### config.mk
export PLATFORM = asap7
export DESIGN_NAME = bin2bcd_seq
export DESIGN_NICKNAME = d
export VERILOG_FILES = /design/src/rtl/bin2bcd_pkg.sv /design/src/rtl/bcd_add3.sv /design/src/rtl/bin2bcd_seq.sv
export SDC_FILE = /design/constraint.sdc
export NUM_CORES = 1
export LEC_CHECK = 0
export ABC_AREA = 1
export BUFFER_PORTS_ARGS = -buffer_cell BUFx3_ASAP7_75t_R
export CAP_MARGIN = 25
export CORE_MARGIN = 3
export CORE_UTILIZATION = 30
export CORNER = WC
export DETAILED_ROUTE_END_ITERATION = 8
export HOLD_SLACK_MARGIN = 6.0
export PLACE_DENSITY_LB_ADDON = 0.12
export SLEW_MARGIN = 30
export SYNTH_ARGS = -nofsm -noshare
export SYNTH_HDL_FRONTEND = slang
export SYNTH_SLANG_ARGS = --single-unit
export TNS_END_PERCENT = 10
### constraint.sdc
# times in ps, capacitances in fF
create_clock -name clk -period 540 [get_ports clk]
set_clock_uncertainty 10 [all_clocks]
set_input_delay 108 -clock clk [delete_from_list [all_inputs] [get_ports clk]]
set_output_delay 108 -clock clk [all_outputs]
set_load 5 [all_outputs]
### src/rtl/bin2bcd_pkg.sv
// ---------------------------------------------------------------------------
// bin2bcd_pkg
// Shared definitions for the sequential binary-to-BCD converter:
//   state_e      - converter FSM states (2-bit)
//   BCD_DIGIT_W  - width of one BCD digit
//   digits_for() - decimal digits needed to represent a width-bit unsigned value
// ---------------------------------------------------------------------------
package bin2bcd_pkg;

    localparam int BCD_DIGIT_W = 4;

    typedef enum logic [1:0] {
        IDLE  = 2'd0,
        SHIFT = 2'd1,
        DONE  = 2'd2
    } state_e;

    // ceil(width * log10(2)) using a fixed-point log10(2) ~= 0.30103
    function automatic int digits_for(input int width);
        return (width * 30103 + 99999) / 100000;
    endfunction

endpackage

### src/rtl/bcd_add3.sv
// ---------------------------------------------------------------------------
// bcd_add3
// Combinational double-dabble digit correction: digits of 5 or more get +3
// so that the following left shift carries correctly into the next digit.
//   digit_i  in   BCD_DIGIT_W  digit before correction
//   digit_o  out  BCD_DIGIT_W  corrected digit
// ---------------------------------------------------------------------------
module bcd_add3
    import bin2bcd_pkg::*;
(
    input  logic [BCD_DIGIT_W-1:0] digit_i,
    output logic [BCD_DIGIT_W-1:0] digit_o
);

    assign digit_o = (digit_i >= BCD_DIGIT_W'(5)) ? digit_i + BCD_DIGIT_W'(3) : digit_i;

endmodule

### src/rtl/bin2bcd_seq.sv
// ---------------------------------------------------------------------------
// bin2bcd_seq
// Sequential shift-and-add-3 binary-to-BCD converter. Watches a level-valid
// binary value and converts it each time a new value appears; the packed BCD
// output only changes in a single cycle, so downstream digit-scan logic never
// sees a partially converted word.
//   clk          in   clock
//   rst          in   asynchronous active-high reset
//   bin_i        in   DATA_WIDTH  unsigned binary value
//   valid_i      in   level-valid for bin_i
//   bcd_o        out  4*DIGITS    packed BCD, digit 0 in bits [3:0]
//   bcd_valid_o  out  sticky: at least one conversion completed
//   done_o       out  one-cycle pulse when bcd_o updates
//   busy_o       out  conversion in progress
//   overflow_o   out  last value did not fit in DIGITS digits
//
// ALLOW_TRUNC acknowledges an intentionally narrow DIGITS (truncated result
// with overflow_o) and silences the elaboration warning.
//
// state | meaning
// ------+-----------------------------------------------------------
// IDLE  | waiting for a valid value different from the last one
// SHIFT | one add-3 + shift iteration per cycle, DATA_WIDTH cycles
// DONE  | publish scratch BCD part, overflow and done pulse
// ---------------------------------------------------------------------------
module bin2bcd_seq
    import bin2bcd_pkg::*;
#(
    parameter int DATA_WIDTH  = 10,
    parameter int DIGITS      = 4,
    parameter bit ALLOW_TRUNC = 1'b0
) (
    input  logic                          clk,
    input  logic                          rst,
    input  logic [DATA_WIDTH-1:0]         bin_i,
    input  logic                          valid_i,
    output logic [BCD_DIGIT_W*DIGITS-1:0] bcd_o,
    output logic                          bcd_valid_o,
    output logic                          done_o,
    output logic                          busy_o,
    output logic                          overflow_o
);

    localparam int BCD_W = BCD_DIGIT_W * DIGITS;
    localparam int SCR_W = BCD_W + DATA_WIDTH;
    localparam int CNT_W = $clog2(DATA_WIDTH + 1);
    localparam logic [CNT_W-1:0] CNT_LAST = CNT_W'(DATA_WIDTH - 1);

    if (!ALLOW_TRUNC && (DIGITS < digits_for(DATA_WIDTH))) begin : g_digits_chk
        $warning("bin2bcd_seq: DIGITS too small for DATA_WIDTH, results will be truncated");
    end

    state_e                  state_q;
    logic [SCR_W-1:0]        scratch_q;
    logic [CNT_W-1:0]        cnt_q;
    logic                    ovf_q;
    logic [DATA_WIDTH-1:0]   last_bin_q;
    logic                    have_last_q;
    logic [BCD_W-1:0]        bcd_q;
    logic                    bcd_valid_q;
    logic                    done_q;
    logic                    overflow_q;

    logic [BCD_W-1:0]        digits_adj;
    logic [SCR_W-1:0]        scratch_adj;
    logic [SCR_W-1:0]        scratch_d;
    logic                    start;

    for (genvar k = 0; k < DIGITS; k++) begin : g_add3
        bcd_add3 u_add3 (
            .digit_i (scratch_q[DATA_WIDTH + BCD_DIGIT_W*k +: BCD_DIGIT_W]),
            .digit_o (digits_adj[BCD_DIGIT_W*k +: BCD_DIGIT_W])
        );
    end

    assign scratch_adj = {digits_adj, scratch_q[DATA_WIDTH-1:0]};
    assign scratch_d   = {scratch_adj[SCR_W-2:0], 1'b0};

    assign start = valid_i && (!have_last_q || (bin_i != last_bin_q));

    always_ff @(posedge clk or posedge rst) begin
        if (rst) begin
            state_q     <= IDLE;
            scratch_q   <= '0;
            cnt_q       <= '0;
            ovf_q       <= 1'b0;
            last_bin_q  <= '0;
            have_last_q <= 1'b0;
            bcd_q       <= '0;
            bcd_valid_q <= 1'b0;
            done_q      <= 1'b0;
            overflow_q  <= 1'b0;
        end else begin
            done_q <= 1'b0;
            case (state_q)
                IDLE: begin
                    if (start) begin
                        scratch_q   <= {{BCD_W{1'b0}}, bin_i};
                        last_bin_q  <= bin_i;
                        have_last_q <= 1'b1;
                        cnt_q       <= '0;
                        ovf_q       <= 1'b0;
                        state_q     <= SHIFT;
                    end
                end
                SHIFT: begin
                    scratch_q <= scratch_d;
                    // a 1 leaving the top digit means the value needs more digits
                    ovf_q     <= ovf_q | scratch_adj[SCR_W-1];
                    cnt_q     <= cnt_q + CNT_W'(1);
                    if (cnt_q == CNT_LAST) begin
                        state_q <= DONE;
                    end
                end
                DONE: begin
                    bcd_q       <= scratch_q[SCR_W-1 -: BCD_W];
                    overflow_q  <= ovf_q;
                    bcd_valid_q <= 1'b1;
                    done_q      <= 1'b1;
                    state_q     <= IDLE;
                end
                default: state_q <= IDLE;
            endcase
        end
    end

    assign bcd_o       = bcd_q;
    assign bcd_valid_o = bcd_valid_q;
    assign done_o      = done_q;
    assign busy_o      = (state_q != IDLE);
    assign overflow_o  = overflow_q;

endmodule

==> results of run 1 <==
registers in the layout (all words and copies together), names as in the netlist:
| register | count |
|---|---|
| bcd_o | 16 |
| scratch_q | 26 |
| state_q | 2 |
| ovf_q | 1 |
| cnt_q | 4 |
| bcd_valid_o | 1 |
| overflow_o | 1 |
| have_last_q | 1 |
| last_bin_q | 10 |
| done_o | 1 |
worst max-delay path by stage:
stage	start	to	slack, ps	cells past startpoint
final	state_q[0]	busy_o	59	3
after global routing	state_q[0]	busy_o	34	3
after CTS	state_q[0]	busy_o	50	3
after global placement	bin_i[6]	last_bin_q[0]	67	9
after detailed placement	bin_i[6]	last_bin_q[2]	67	9
after floorplan	bin_i[6]	last_bin_q[0]	133	8
power by group through the flow:
stage / Clock, mW / Sequential, mW / Combinational (mW)
5_1_grt: 0.0863 / 0.211 / 0.385
6_report: 0.0790 / 0.207 / 0.362
4_1_cts: 0.0818 / 0.208 / 0.367
3_3_place_gp: 0 / 0.210 / 0.364
2_1_floorplan: 0 / 0.206 / 0.322
3_5_place_dp: 0 / 0.211 / 0.366
layout make-up:
cell class              count  area [µm²]  area share
tie cells                  63       2.756     0.04377
flip-flops and latches     63       23.88      0.3793
well taps                  96       2.799     0.04447
clock buffers              10       1.123     0.01783
clock inverters             6      0.5249    0.008337
repair buffers             45       4.053     0.06438
multi-input cells         231       24.61      0.3909
inverters                  72       3.208     0.05095
per-stage QoR:
| stage | util | std cells | area, µm² | hold slack, ps |
|---|---|---|---|---|
| finish | 0.3642 | 586 | 62.96 | 37.75 |
| global route | 0.3642 | 586 | 62.96 | 30.81 |
| CTS | 0.3642 | 586 | 62.96 | 34.43 |
| detailed placement | 0.3547 | 570 | 61.31 | 76.75 |
| global placement | 0.3547 | 570 | 61.31 | 75.57 |
| floorplan | - | 448 | 56.28 | 71.35 |
per-layer routing:
metal / track usage / vias up
M7: 0 / -
M6: 0 / 0
M5: 0.01486 / 0
M4: 0.01441 / 30
M3: 0.06227 / 92
M2: 0.08222 / 1955
M1: - / 1345
synthesized netlist by cell type:
master / number / share of area
AND3x1_ASAP7_75t_R: 11 / 0.018
OA21x2_ASAP7_75t_R: 8 / 0.015
BUFx4_ASAP7_75t_R: 1 / 0.0019
AND2x2_ASAP7_75t_R: 8 / 0.013
NAND2x2_ASAP7_75t_R: 8 / 0.022
OR3x1_ASAP7_75t_R: 10 / 0.016
BUFx2_ASAP7_75t_R: 12 / 0.016
INVx2_ASAP7_75t_R: 2 / 0.0022
TIEHIx1_ASAP7_75t_R: 1 / 0.00082
AO22x1_ASAP7_75t_R: 1 / 0.0024
AND5x1_ASAP7_75t_R: 1 / 0.0022
XOR2x2_ASAP7_75t_R: 8 / 0.024
NAND2x1_ASAP7_75t_R: 39 / 0.064
OAI21x1_ASAP7_75t_R: 42 / 0.091
AO21x1_ASAP7_75t_R: 41 / 0.067
INVx1_ASAP7_75t_R: 70 / 0.057
NOR2x1_ASAP7_75t_R: 25 / 0.041
BUFx6f_ASAP7_75t_R: 6 / 0.016
DFFASRHQNx1_ASAP7_75t_R: 63 / 0.45
NAND3x1_ASAP7_75t_R: 20 / 0.060
AOI21x1_ASAP7_75t_R: 4 / 0.0087
XNOR2x2_ASAP7_75t_R: 5 / 0.015
worst max-delay path, cell delays in order (launching register included):
cell and delay, ps:
DFFASRHQNx1_ASAP7_75t_R 117, BUFx2_ASAP7_75t_R 77, NAND2x1_ASAP7_75t_R 32, BUFx3_ASAP7_75t_R 42
logic make-up (layout without fill, tap and decap cells):
logic type,after synthesis,after routing,share of synthesized area
AOI/OAI and AO/OA,96,96,0.1848
xor gates and xnor gates,13,13,0.03892
buffers and inverters,91,133,0.09390
DFF,63,63,0.4458
other,1,63,0.0008165
and+or+nand+nor,122,122,0.2357
==> results, run 1 <==
- The flow ran to the end, and the final reports show no timing, DRC or antenna violations.
- In this run the deepest clock path goes through 2 buffers.
- The quantity of I/O buffers inserted on ports is 32.
- The CTS tree is built.
- In the detailed route, the total length drawn on M3 is 462 µm.
- The internal portion of total power is around 360 µW.
- The total number of nets in the final design is ~500.
- The detailed router placed about 3400 vias in this run.
- The summed negative setup slack over all endpoints is 0 ps.
- The number of cell instances on the worst register-to-register path is 10.
- The total length of routed M4 wires is between 60 and 70 µm.
- The detailed-router iteration count before antenna repair is 4.
- After clock tree synthesis, the setup repair step added 0 buffers.
- The worst register-to-register path begins at last_bin_q[1].
- The clock reaches the later pin of the worst-skew pair after slightly above 90 ps.
- The unique cell type count in the Yosys netlist is 22.
- The die is between 15 and 20 µm tall.
- The critical path class is reg2out.
- Routed signal wires occupy layers up through M5.
- Data on the critical path arrives at its endpoint at 363 ps.
- Global routing finished with a remaining overflow of 0.
- The via count of the first global-routing pass came to between 3000 and 4000.
- The flip-flop and latch count after synthesis is between 60 and 70.
- The global-route wire length before repair is ~1700 µm.
- The post-synthesis instance area is 53.57 µm².
- Once the clock tree was built, the resizer swapped 0 gates to a different size.
- Data on the critical path is required at its endpoint by 422 ps.
- The slew at the pin closest to its max-slew limit is about 180 ps.
- Static timing analysis puts the maximum clock frequency at 2077 MHz.
- The die covers approximately 370 µm².
- The number of buffers added by the clock tree synthesis step is 9.
- Along the worst path, the maximum fanout reaches 10.
- The number of rows in the core area is 48.
- The overall power consumption is 648.1 µW.
- The number of hold buffers added after CTS was 0.
- The global-route usage over all layers is 0.03535.
- The wire length reported by the detailed router is approximately 1000 µm.
- The final-report max-slew violation count is 0.
- In the final layout, the share of cells above drive strength 1 is 0.2061.
- The category of the worst setup path launch point is a flip-flop.
- The peak ir drop on the vdd network is 0.002581 V.
- The average footprint of a synthesized cell is ~0.14 µm².
- The shortest clock period the worst path allows after layout is a little under 500 ps.
- The count of maximum capacitance violations is 0.
- Compared with the post-synthesis result, the final layout area differs by 17.53%.
- The number of design rule violations left after detail routing is 0.
- The initial cell density of the core is 0.3099.
- In this run the power density over the cells is 10300 nW/µm².
- OpenSTA, run right after detailed placement, puts the worst setup slack at 66.77 ps.
- The path category of the worst min-delay check is in2async.
- In this run, the number of DRC markers left after iteration 0 of detailed routing was 82.
- The final antenna-violating net count is 0.
- The number of vias per cell is about 5.8.
- Dividing the detail-routed wire length by the instance count gives 1.773 µm.
- The clock slew seen by the registers of the worst setup and hold paths is about 39 ps.
- The setup slack of the most critical reg-to-reg path is between 80 and 90 ps.
- Entering global routing, the biggest net connects 37 pins.
- The leading cell type in the layout, fill and taps excluded is INVx1_ASAP7_75t_R.
- The core area is approximately 170 µm².
- Of the total power, registers draw 0.320.
- The number of fill cells is approximately 860.
- The buffer cell driving the clock tree root is BUFx4_ASAP7_75t_R.
- The detailed placement HPWL is approximately 730 µm.
- The number of sinks on the clock net is 63.
- The top cell types in the final layout, fill and taps aside, are INVx1_ASAP7_75t_R (69), DFFASRHQNx1_ASAP7_75t_R (63), TIEHIx1_ASAP7_75t_R (63).
- The total count of hold-check failures in the final report is 0.
- For this design the top-level I/O count stands at 33.
- The proportion of total power due to net switching is 0.4439.
- Of the synthesized area, sequential elements account for 0.4458.
- The synthesized netlist cell count is between 300 and 400.
- The endpoint identified for the worst register-to-register timing path is scratch_q[8].
- The number of H-tree levels is 3.
- The net switching power is 287.7 µW.
- The repair_antennas step left the layout with diodes totalling 0.
- The standby leakage power is between 500 and 600 nW.
- The width of the chip is between 15 and 20 µm.
- For this block, wires on M2 add up to roughly 470 µm.
- Of the total power, combinational logic draws 0.558.
- The final clock period utilization by the worst path is 0.8916.
- The congestion estimate from routability-driven global placement came to 0.5085.
- The final worst slack is a little under 60 ps.
- Headroom to the max-slew limit came out at 0.4288.
- STA classifies the critical path endpoint as a primary output.
- The clock network fraction of design power is 0.122.
- Setup repair after global routing left no endpoint under its margin.
- Setup violations remaining at the end of the flow were counted as 0.
- The number of warning messages in the yosys log is 1.
No activity file was read; power rests on OpenSTA's default activity.
==> run 2, diff against run 1 <==
Settings changed: RECOVER_POWER from default to 25.
==> results, run 2 (synthesis results as in run 1) <==
- The share of total power dissipated in the clock network is 0.122.
- CTS placed an instance of BUFx4_ASAP7_75t_R at the clock tree root.
- Headroom to the max-slew limit came out at -0.5476.
- The achievable clock frequency is 2077 MHz.
- The detailed placement HPWL is roughly 730 µm.
- The clock slew seen by the registers of the worst setup and hold paths is 37 ps.
- Buffers placed on the I/O ports in this run total 32.
- STA puts the critical path data required time at 422 ps.
- The pre-antenna-repair detailed-routing pass consisted of 4 iterations.
- The length of routed M3 wiring is 462 µm.
- The global-route usage over all layers is 0.03535.
- The master of the slowest instance on the critical path is DFFASRHQNx1_ASAP7_75t_R.
- The relative contribution of combinational cells to total power is 0.558.
- For this block, the routed nets add up to 1039 µm of wire.
- No sink is reached through more buffers than the 2 on the longest clock path.
- Setup repair after global routing left no endpoint under its margin.
- For this design, the sink count on the clock tree is 63.
- Pin placement for this block handled 33 I/O pins.
- The region available for standard cell placement spans between 150 and 200 µm².
- The critical path's largest stage delay is around 120 ps.
- The repair_antennas step left the layout with diodes totalling 0.
- In the final routing, the length of wire on M2 measures ~470 µm.
- The share of total power dissipated in sequential elements is 0.320.
- The type of destination of the critical path is a primary output.
- The H-tree generated during clock tree synthesis spans 3 levels.
- The final antenna-violating net count is 0.
- The total overflow left after global routing is 0.
- The area growth from synthesis to layout is 17.45%.
- The CTS tree is built.
- In this run the worst path has a maximum fanout of 10.
- The via count of the first global-routing pass is 3178.
- The count of maximum capacitance violations is 0.
- The total length of routed M4 wires is slightly below 70 µm.
- Routability-driven placement finished with a final weighted congestion of around 0.5.
- The checks that failed: max-slew violations.
- The critical path goes through BUFx2, NAND2x1, BUFx3.
- After detailed routing, the average wire length per cell comes to approximately 1.8 µm.
- The count of endpoints failing setup in the final report is 0.
- The internal power of the cells totals between 300 and 400 µW.
- The detailed router finished its first iteration with 82 violations.
- At the worst endpoint, the arrival time is around 360 ps.
- The final core utilization is 0.3640.
- The number of buffers added by the clock tree synthesis step is 9.
- The critical path class is reg2out.
- In the layout the commonest cells are INVx1_ASAP7_75t_R (70), DFFASRHQNx1_ASAP7_75t_R (63), TIEHIx1_ASAP7_75t_R (63).
- The die outline height is approximately 19 µm.
- The floorplan die area is between 300 and 400 µm².
- The run finished, with violations left.
- The number of setup buffers added after CTS is 0.
- In this run the worst hold path is classified as in2reg.
- The total number of nets in the final design is ~500.
- After routing, the total negative slack on setup checks comes to 0 ps.
- The library cell used most frequently in the layout, excluding fill and tap cells, is INVx1_ASAP7_75t_R.
- The number of buffers added to fix hold violations after cts is 0.
- The register with the most flip-flops in the layout has 26 of them.
- The global-route wire length before repair is 1677 µm.
- The largest net degree at the start of global routing is 37.
- Gates resized during post-CTS repair numbered 0.
- The net switching power is between 200 and 300 µW.
- VDD sags by at most roughly 0.0026 V.
- For this configuration, the core starts out at a cell density of 0.3099.
- For this run, design rule violations remaining after detail routing come to 0.
- The number of rows in the core area is 48.
- In the final layout, the share of cells above drive strength 1 is 0.2041.
- The total number of vias is approximately 3400.
- Of the total power, the share spent switching nets is 0.4438.
- For this design the static power due to leakage is 558.5 nW.
- The total count of hold-check failures in the final report is 0.
- The number of vias per cell is between 5 and 6.
- In this run the horizontal extent of the chip is about 19 µm.
- The slew at the pin closest to its max-slew limit is between 400 and 500 ps.
- The worst setup path is launched from a flip-flop.
- In this run the power density over the cells is 10300 nW/µm².
- In the finished design, the share of the clock period the worst path needs comes to 0.8916.
- The final-report max-slew violation count is 37.
- The shortest clock period the worst path allows after layout is 481.5 ps.
- Counting flops per register, the top entry is scratch_q.
- The insertion delay of the later-clocked pin in the worst-skew pair is about 93 ps.
## run 2: layer usage
layer / track usage / vias to the layer above / share of wire
M5: 0.01486 / 0 / 0.037
M3: 0.06227 / 92 / 0.44
M4: 0.01441 / 30 / 0.066
M7: 0 / - / 0
M6: 0 / 0 / 0
M2: 0.08222 / 1955 / 0.45
M1: - / 1345 / -
## run 2: path summary, 6_finish.rpt
kind                               start             to  slack [ps]  cells past startpoint
min in group asynchronous            rst       bcd_o[3]         139                      2
max in group asynchronous            rst     overflow_o         145                      3
hold / removal                  bin_i[6]  last_bin_q[6]          38                      3
hold reg to reg                 cnt_q[3]       cnt_q[3]          76                      1
setup reg to reg           last_bin_q[1]   scratch_q[8]          84                     10
setup / recovery              state_q[0]         busy_o          59                      3
## run 2: metrics by stage
step | instances | area [µm²] | hold WS (ps) | power (mW) | setup slack, ps
final | 586 | 62.91 | 38.10 | 0.6482 | 58.53
after global routing | 586 | 62.91 | 30.81 | 0.6831 | 34.02
after CTS | 586 | 62.96 | 34.43 | 0.6566 | 49.80
after detailed placement | 570 | 61.31 | 76.75 | 0.5767 | 66.77
after global placement | 570 | 61.31 | 75.57 | 0.5741 | 67.15
after floorplan | 448 | 56.28 | 71.35 | 0.5284 | 133.1
## run 2: final cells by class
type	count	area, µm²
fillers	857	109.9
multi-input cells	231	24.61
flip-flops and latches	63	23.88
repair buffers	45	4.039
inverters	72	3.178
well taps	96	2.799
tie cells	63	2.756
clock buffers	10	1.123
clock inverters	6	0.5249
## run 2: power by group through the flow
| stage | Combinational (mW) | Sequential, mW | Clock, mW |
|---|---|---|---|
| 2_1_floorplan | 0.322 | 0.206 | 0 |
| 3_3_place_gp | 0.364 | 0.210 | 0 |
| 6_report | 0.362 | 0.207 | 0.0790 |
| 3_5_place_dp | 0.366 | 0.211 | 0 |
| 5_1_grt | 0.385 | 0.212 | 0.0863 |
| 4_1_cts | 0.367 | 0.208 | 0.0818 |
## run 2: worst max-delay path: cells and delay by family, from the launching register on
kind / cells / cell delay (ps)
buffers and inverters: 2 / 119
DFF: 1 / 117
and+or+nand+nor: 1 / 32
==> run 3, diff against run 2 <==
--- a/config.mk
+++ b/config.mk
@@ -17,2 +17,3 @@
 export RECOVER_POWER = 25
+export REMOVE_ABC_BUFFERS = 1
 export SLEW_MARGIN = 30
==> constraint.sdc (replaced) <==
# times in ps, capacitances in fF
create_clock -name clk -period 555 [get_ports clk]
set_clock_uncertainty 10 [all_clocks]
set_input_delay 27.75 -clock clk [delete_from_list [all_inputs] [get_ports clk]]
set_output_delay 27.75 -clock clk [all_outputs]
set_load 5 [all_outputs]
==> results, run 3 (synthesis results as in run 1) <==
- The startpoint identified for the worst register-to-register timing path is last_bin_q[1].
- The width of the chip is roughly 19 µm.
- The final clock period utilization by the worst path is 0.8362.
- The maximum clock path buffer count is 2.
- The run finished with clean final reports.
- In this run the static leakage power is ~600 nW.
- Wire segments on M3 add up to 481 µm in the final route.
- Clock tree synthesis inserted a total of 9 buffers.
- The final antenna-violating net count is 0.
- Wire segments on M4 add up to between 50 and 60 µm in the final route.
- The routed length on M2 is about 460 µm.
- The count of endpoints failing setup in the final report is 0.
- The share of post-route cells with drive strength above 1 is 0.2500.
- The overall power consumption is 642.6 µW.
- Summing all placed instances gives a cell area of ~61 µm².
- In the layout the commonest cells are INVx1_ASAP7_75t_R (70), DFFASRHQNx1_ASAP7_75t_R (63), TIEHIx1_ASAP7_75t_R (63).
- Max-cap violations in this run came to 0.
- The destination of the worst register-to-register timing path is scratch_q[8].
- For this design the ratio of total power to cell area is between 9000 and 10000 nW/µm².
- The number of H-tree levels is 3.
- The detailed placement HPWL is around 750 µm.
- The total number of nets in the final design is around 530.
- The count of buffers added by post-CTS timing repair for setup is 0.
- Dividing the detail-routed wire length by the instance count gives 1.714 µm.
- The category of the worst setup path launch point is a flip-flop.
- The shortest clock period the worst path allows after layout is 464.1 ps.
- The core area is around 170 µm².
- The number of violations reported at the end of detailed-routing iteration 0 is 70.
- The cell sitting at the root of the clock tree is a BUFx4_ASAP7_75t_R.
- The slew at the pin closest to its max-slew limit is a little over 200 ps.
- The floorplan step defined a die boundary enclosing ~370 µm².
- The worst hold path terminates at scratch_q[8].
- Clock latency on the worst-skew pair, taken at its later pin, is slightly above 90 ps.
- The layout has 896 filler cells.
- The number of flip-flops under the largest register name is 26.
- The total congestion overflow is 0.
- The number of design rule violations left after detail routing is 0.
- In this run the vertical extent of the chip is between 15 and 20 µm.
- The number of inserted diodes is 0.
- The cell area after layout is about 65 µm².
- Dividing the detail-routed via count by the number of cells gives 5.693.
- Across every metal layer, demand over resource in global routing totals 0.03584.
- The area growth from synthesis to layout is 22.10%.
- Counting cells, the worst reg-to-reg path comes to 10.
- 33 I/O pins were placed.
- The startpoint of the lowest-slack hold path is bin_i[8].
- The tightest hold path in the finished design has a slack of between 10 and 15 ps.
- The global-route wire length before repair is around 1700 µm.
- Setup repair after global routing left no endpoint under its margin.
- scratch_q holds more flip-flops than any other register.
- The data arrival time at the worst-slack endpoint is slightly above 500 ps.
- The peak ir drop on the vdd network is between 0.002 and 0.0025 V.
- The routed design has between 1000 and 1500 µm of wire.
- The final-report max-slew violation count is 0.
- Adding up every negative setup slack in the final design gives 0 ps.
- The final core utilization is 0.3784.
- The achievable clock frequency is about 2200 MHz.
- Along the worst hold path, the cell count comes to 5.
- The detailed-router iteration count before antenna repair is 4.
- In this run the tightest slew margin relative to its limit is 0.3586.
- In this run the worst hold path is classified as in2reg.
- The critical path class is reg2reg.
- The via count of the first global-routing pass came to 3310.
- The CTS tree is built.
- The quantity of I/O buffers inserted on ports is 32.
- The leading cell type in the layout, fill and taps excluded is INVx1_ASAP7_75t_R.
- The total count of hold-check failures in the final report is 0.
- Routability-driven placement finished with a final weighted congestion of slightly above 0.5.
- The worst setup path is captured at a flip-flop.
- The worst register-to-register path has a setup slack of between 90 and 100 ps.
- The number of rows in the core area is between 40 and 50.
- The clock slew seen by the registers of the worst setup and hold paths is about 33 ps.
- The initial cell density of the core is 0.3099.
- The total number of vias is around 3500.
- The peak fanout along the critical path is 9.
- The largest net degree at the start of global routing is between 40 and 50.
- The critical path data required time is between 600 and 700 ps.
- The number of sinks on the clock net is 63.
-- run 3: changes by cell type in the layout (fill, tap and decap cells not counted), sizes merged --
cell,change
BUF,+33
INV,-3
-- run 3: worst max-delay path by stage --
stage                        from            to  slack [ps]  cells after the start
floorplan              state_q[0]      cnt_q[1]        -134                      4
global placement    last_bin_q[1]  scratch_q[7]          97                     10
detailed placement  last_bin_q[1]  scratch_q[8]          91                     10
CTS                 last_bin_q[1]  scratch_q[6]          90                     10
global route        last_bin_q[1]  scratch_q[6]          71                     10
finish              last_bin_q[1]  scratch_q[8]          91                     10
-- run 3: layout make-up --
class                           instances  area, µm²  area share
Tap cell                               96      2.799     0.04280
Clock buffer                           13      1.648     0.02519
Sequential cell                        63      23.88      0.3651
Multi-Input combinational cell        231      24.61      0.3763
Clock inverter                          3     0.2770    0.004235
Timing Repair Buffer                   75      6.255     0.09563
Inverter                               72      3.178     0.04860
Tie cell                               63      2.756     0.04213
-- run 3: report_power, final --
group          switching [mW]  total (mW)  internal, mW
Combinational           0.200       0.356         0.155
Clock                  0.0396      0.0847        0.0451
Sequential             0.0367       0.202         0.165
Total                   0.276       0.643         0.366
-- run 3: repair_timing --
action | in CTS | in global routing
resized for setup | 0 | 0
hold buffers | 25 | 2
hold endpoints to repair | 63 | 14
-- run 3: per-layer routing --
| metal | share of wire | track usage | vias to the layer above |
|---|---|---|---|
| M7 | 0 | 0 | - |
| M6 | 0 | 0 | 0 |
| M5 | 0.049 | 0.01809 | 0 |
| M4 | 0.056 | 0.009148 | 32 |
| M3 | 0.46 | 0.06475 | 96 |
| M2 | 0.44 | 0.08363 | 1974 |
| M1 | - | - | 1405 |
-- run 3: per-stage QoR --
stage          worst slack [ps]  cells
2_1_floorplan            -134.1    429
3_3_place_gp              96.70    571
3_5_place_dp              90.76    571
4_1_cts                   90.48    612
5_1_grt                   71.21    616
6_report                  90.89    616
-- run 3: worst max-delay path, stage by stage (launching register included) --
cell                     delay [ps]
DFFASRHQNx1_ASAP7_75t_R         100
INVx1_ASAP7_75t_R                34
NAND2x1_ASAP7_75t_R              19
NAND2x1_ASAP7_75t_R              27
INVx1_ASAP7_75t_R                18
NAND2x1_ASAP7_75t_R              22
NOR2x1_ASAP7_75t_R               18
AOI21x1_ASAP7_75t_R              63
BUFx3_ASAP7_75t_R                72
OAI21x1_ASAP7_75t_R              24
NAND2x1_ASAP7_75t_R              26
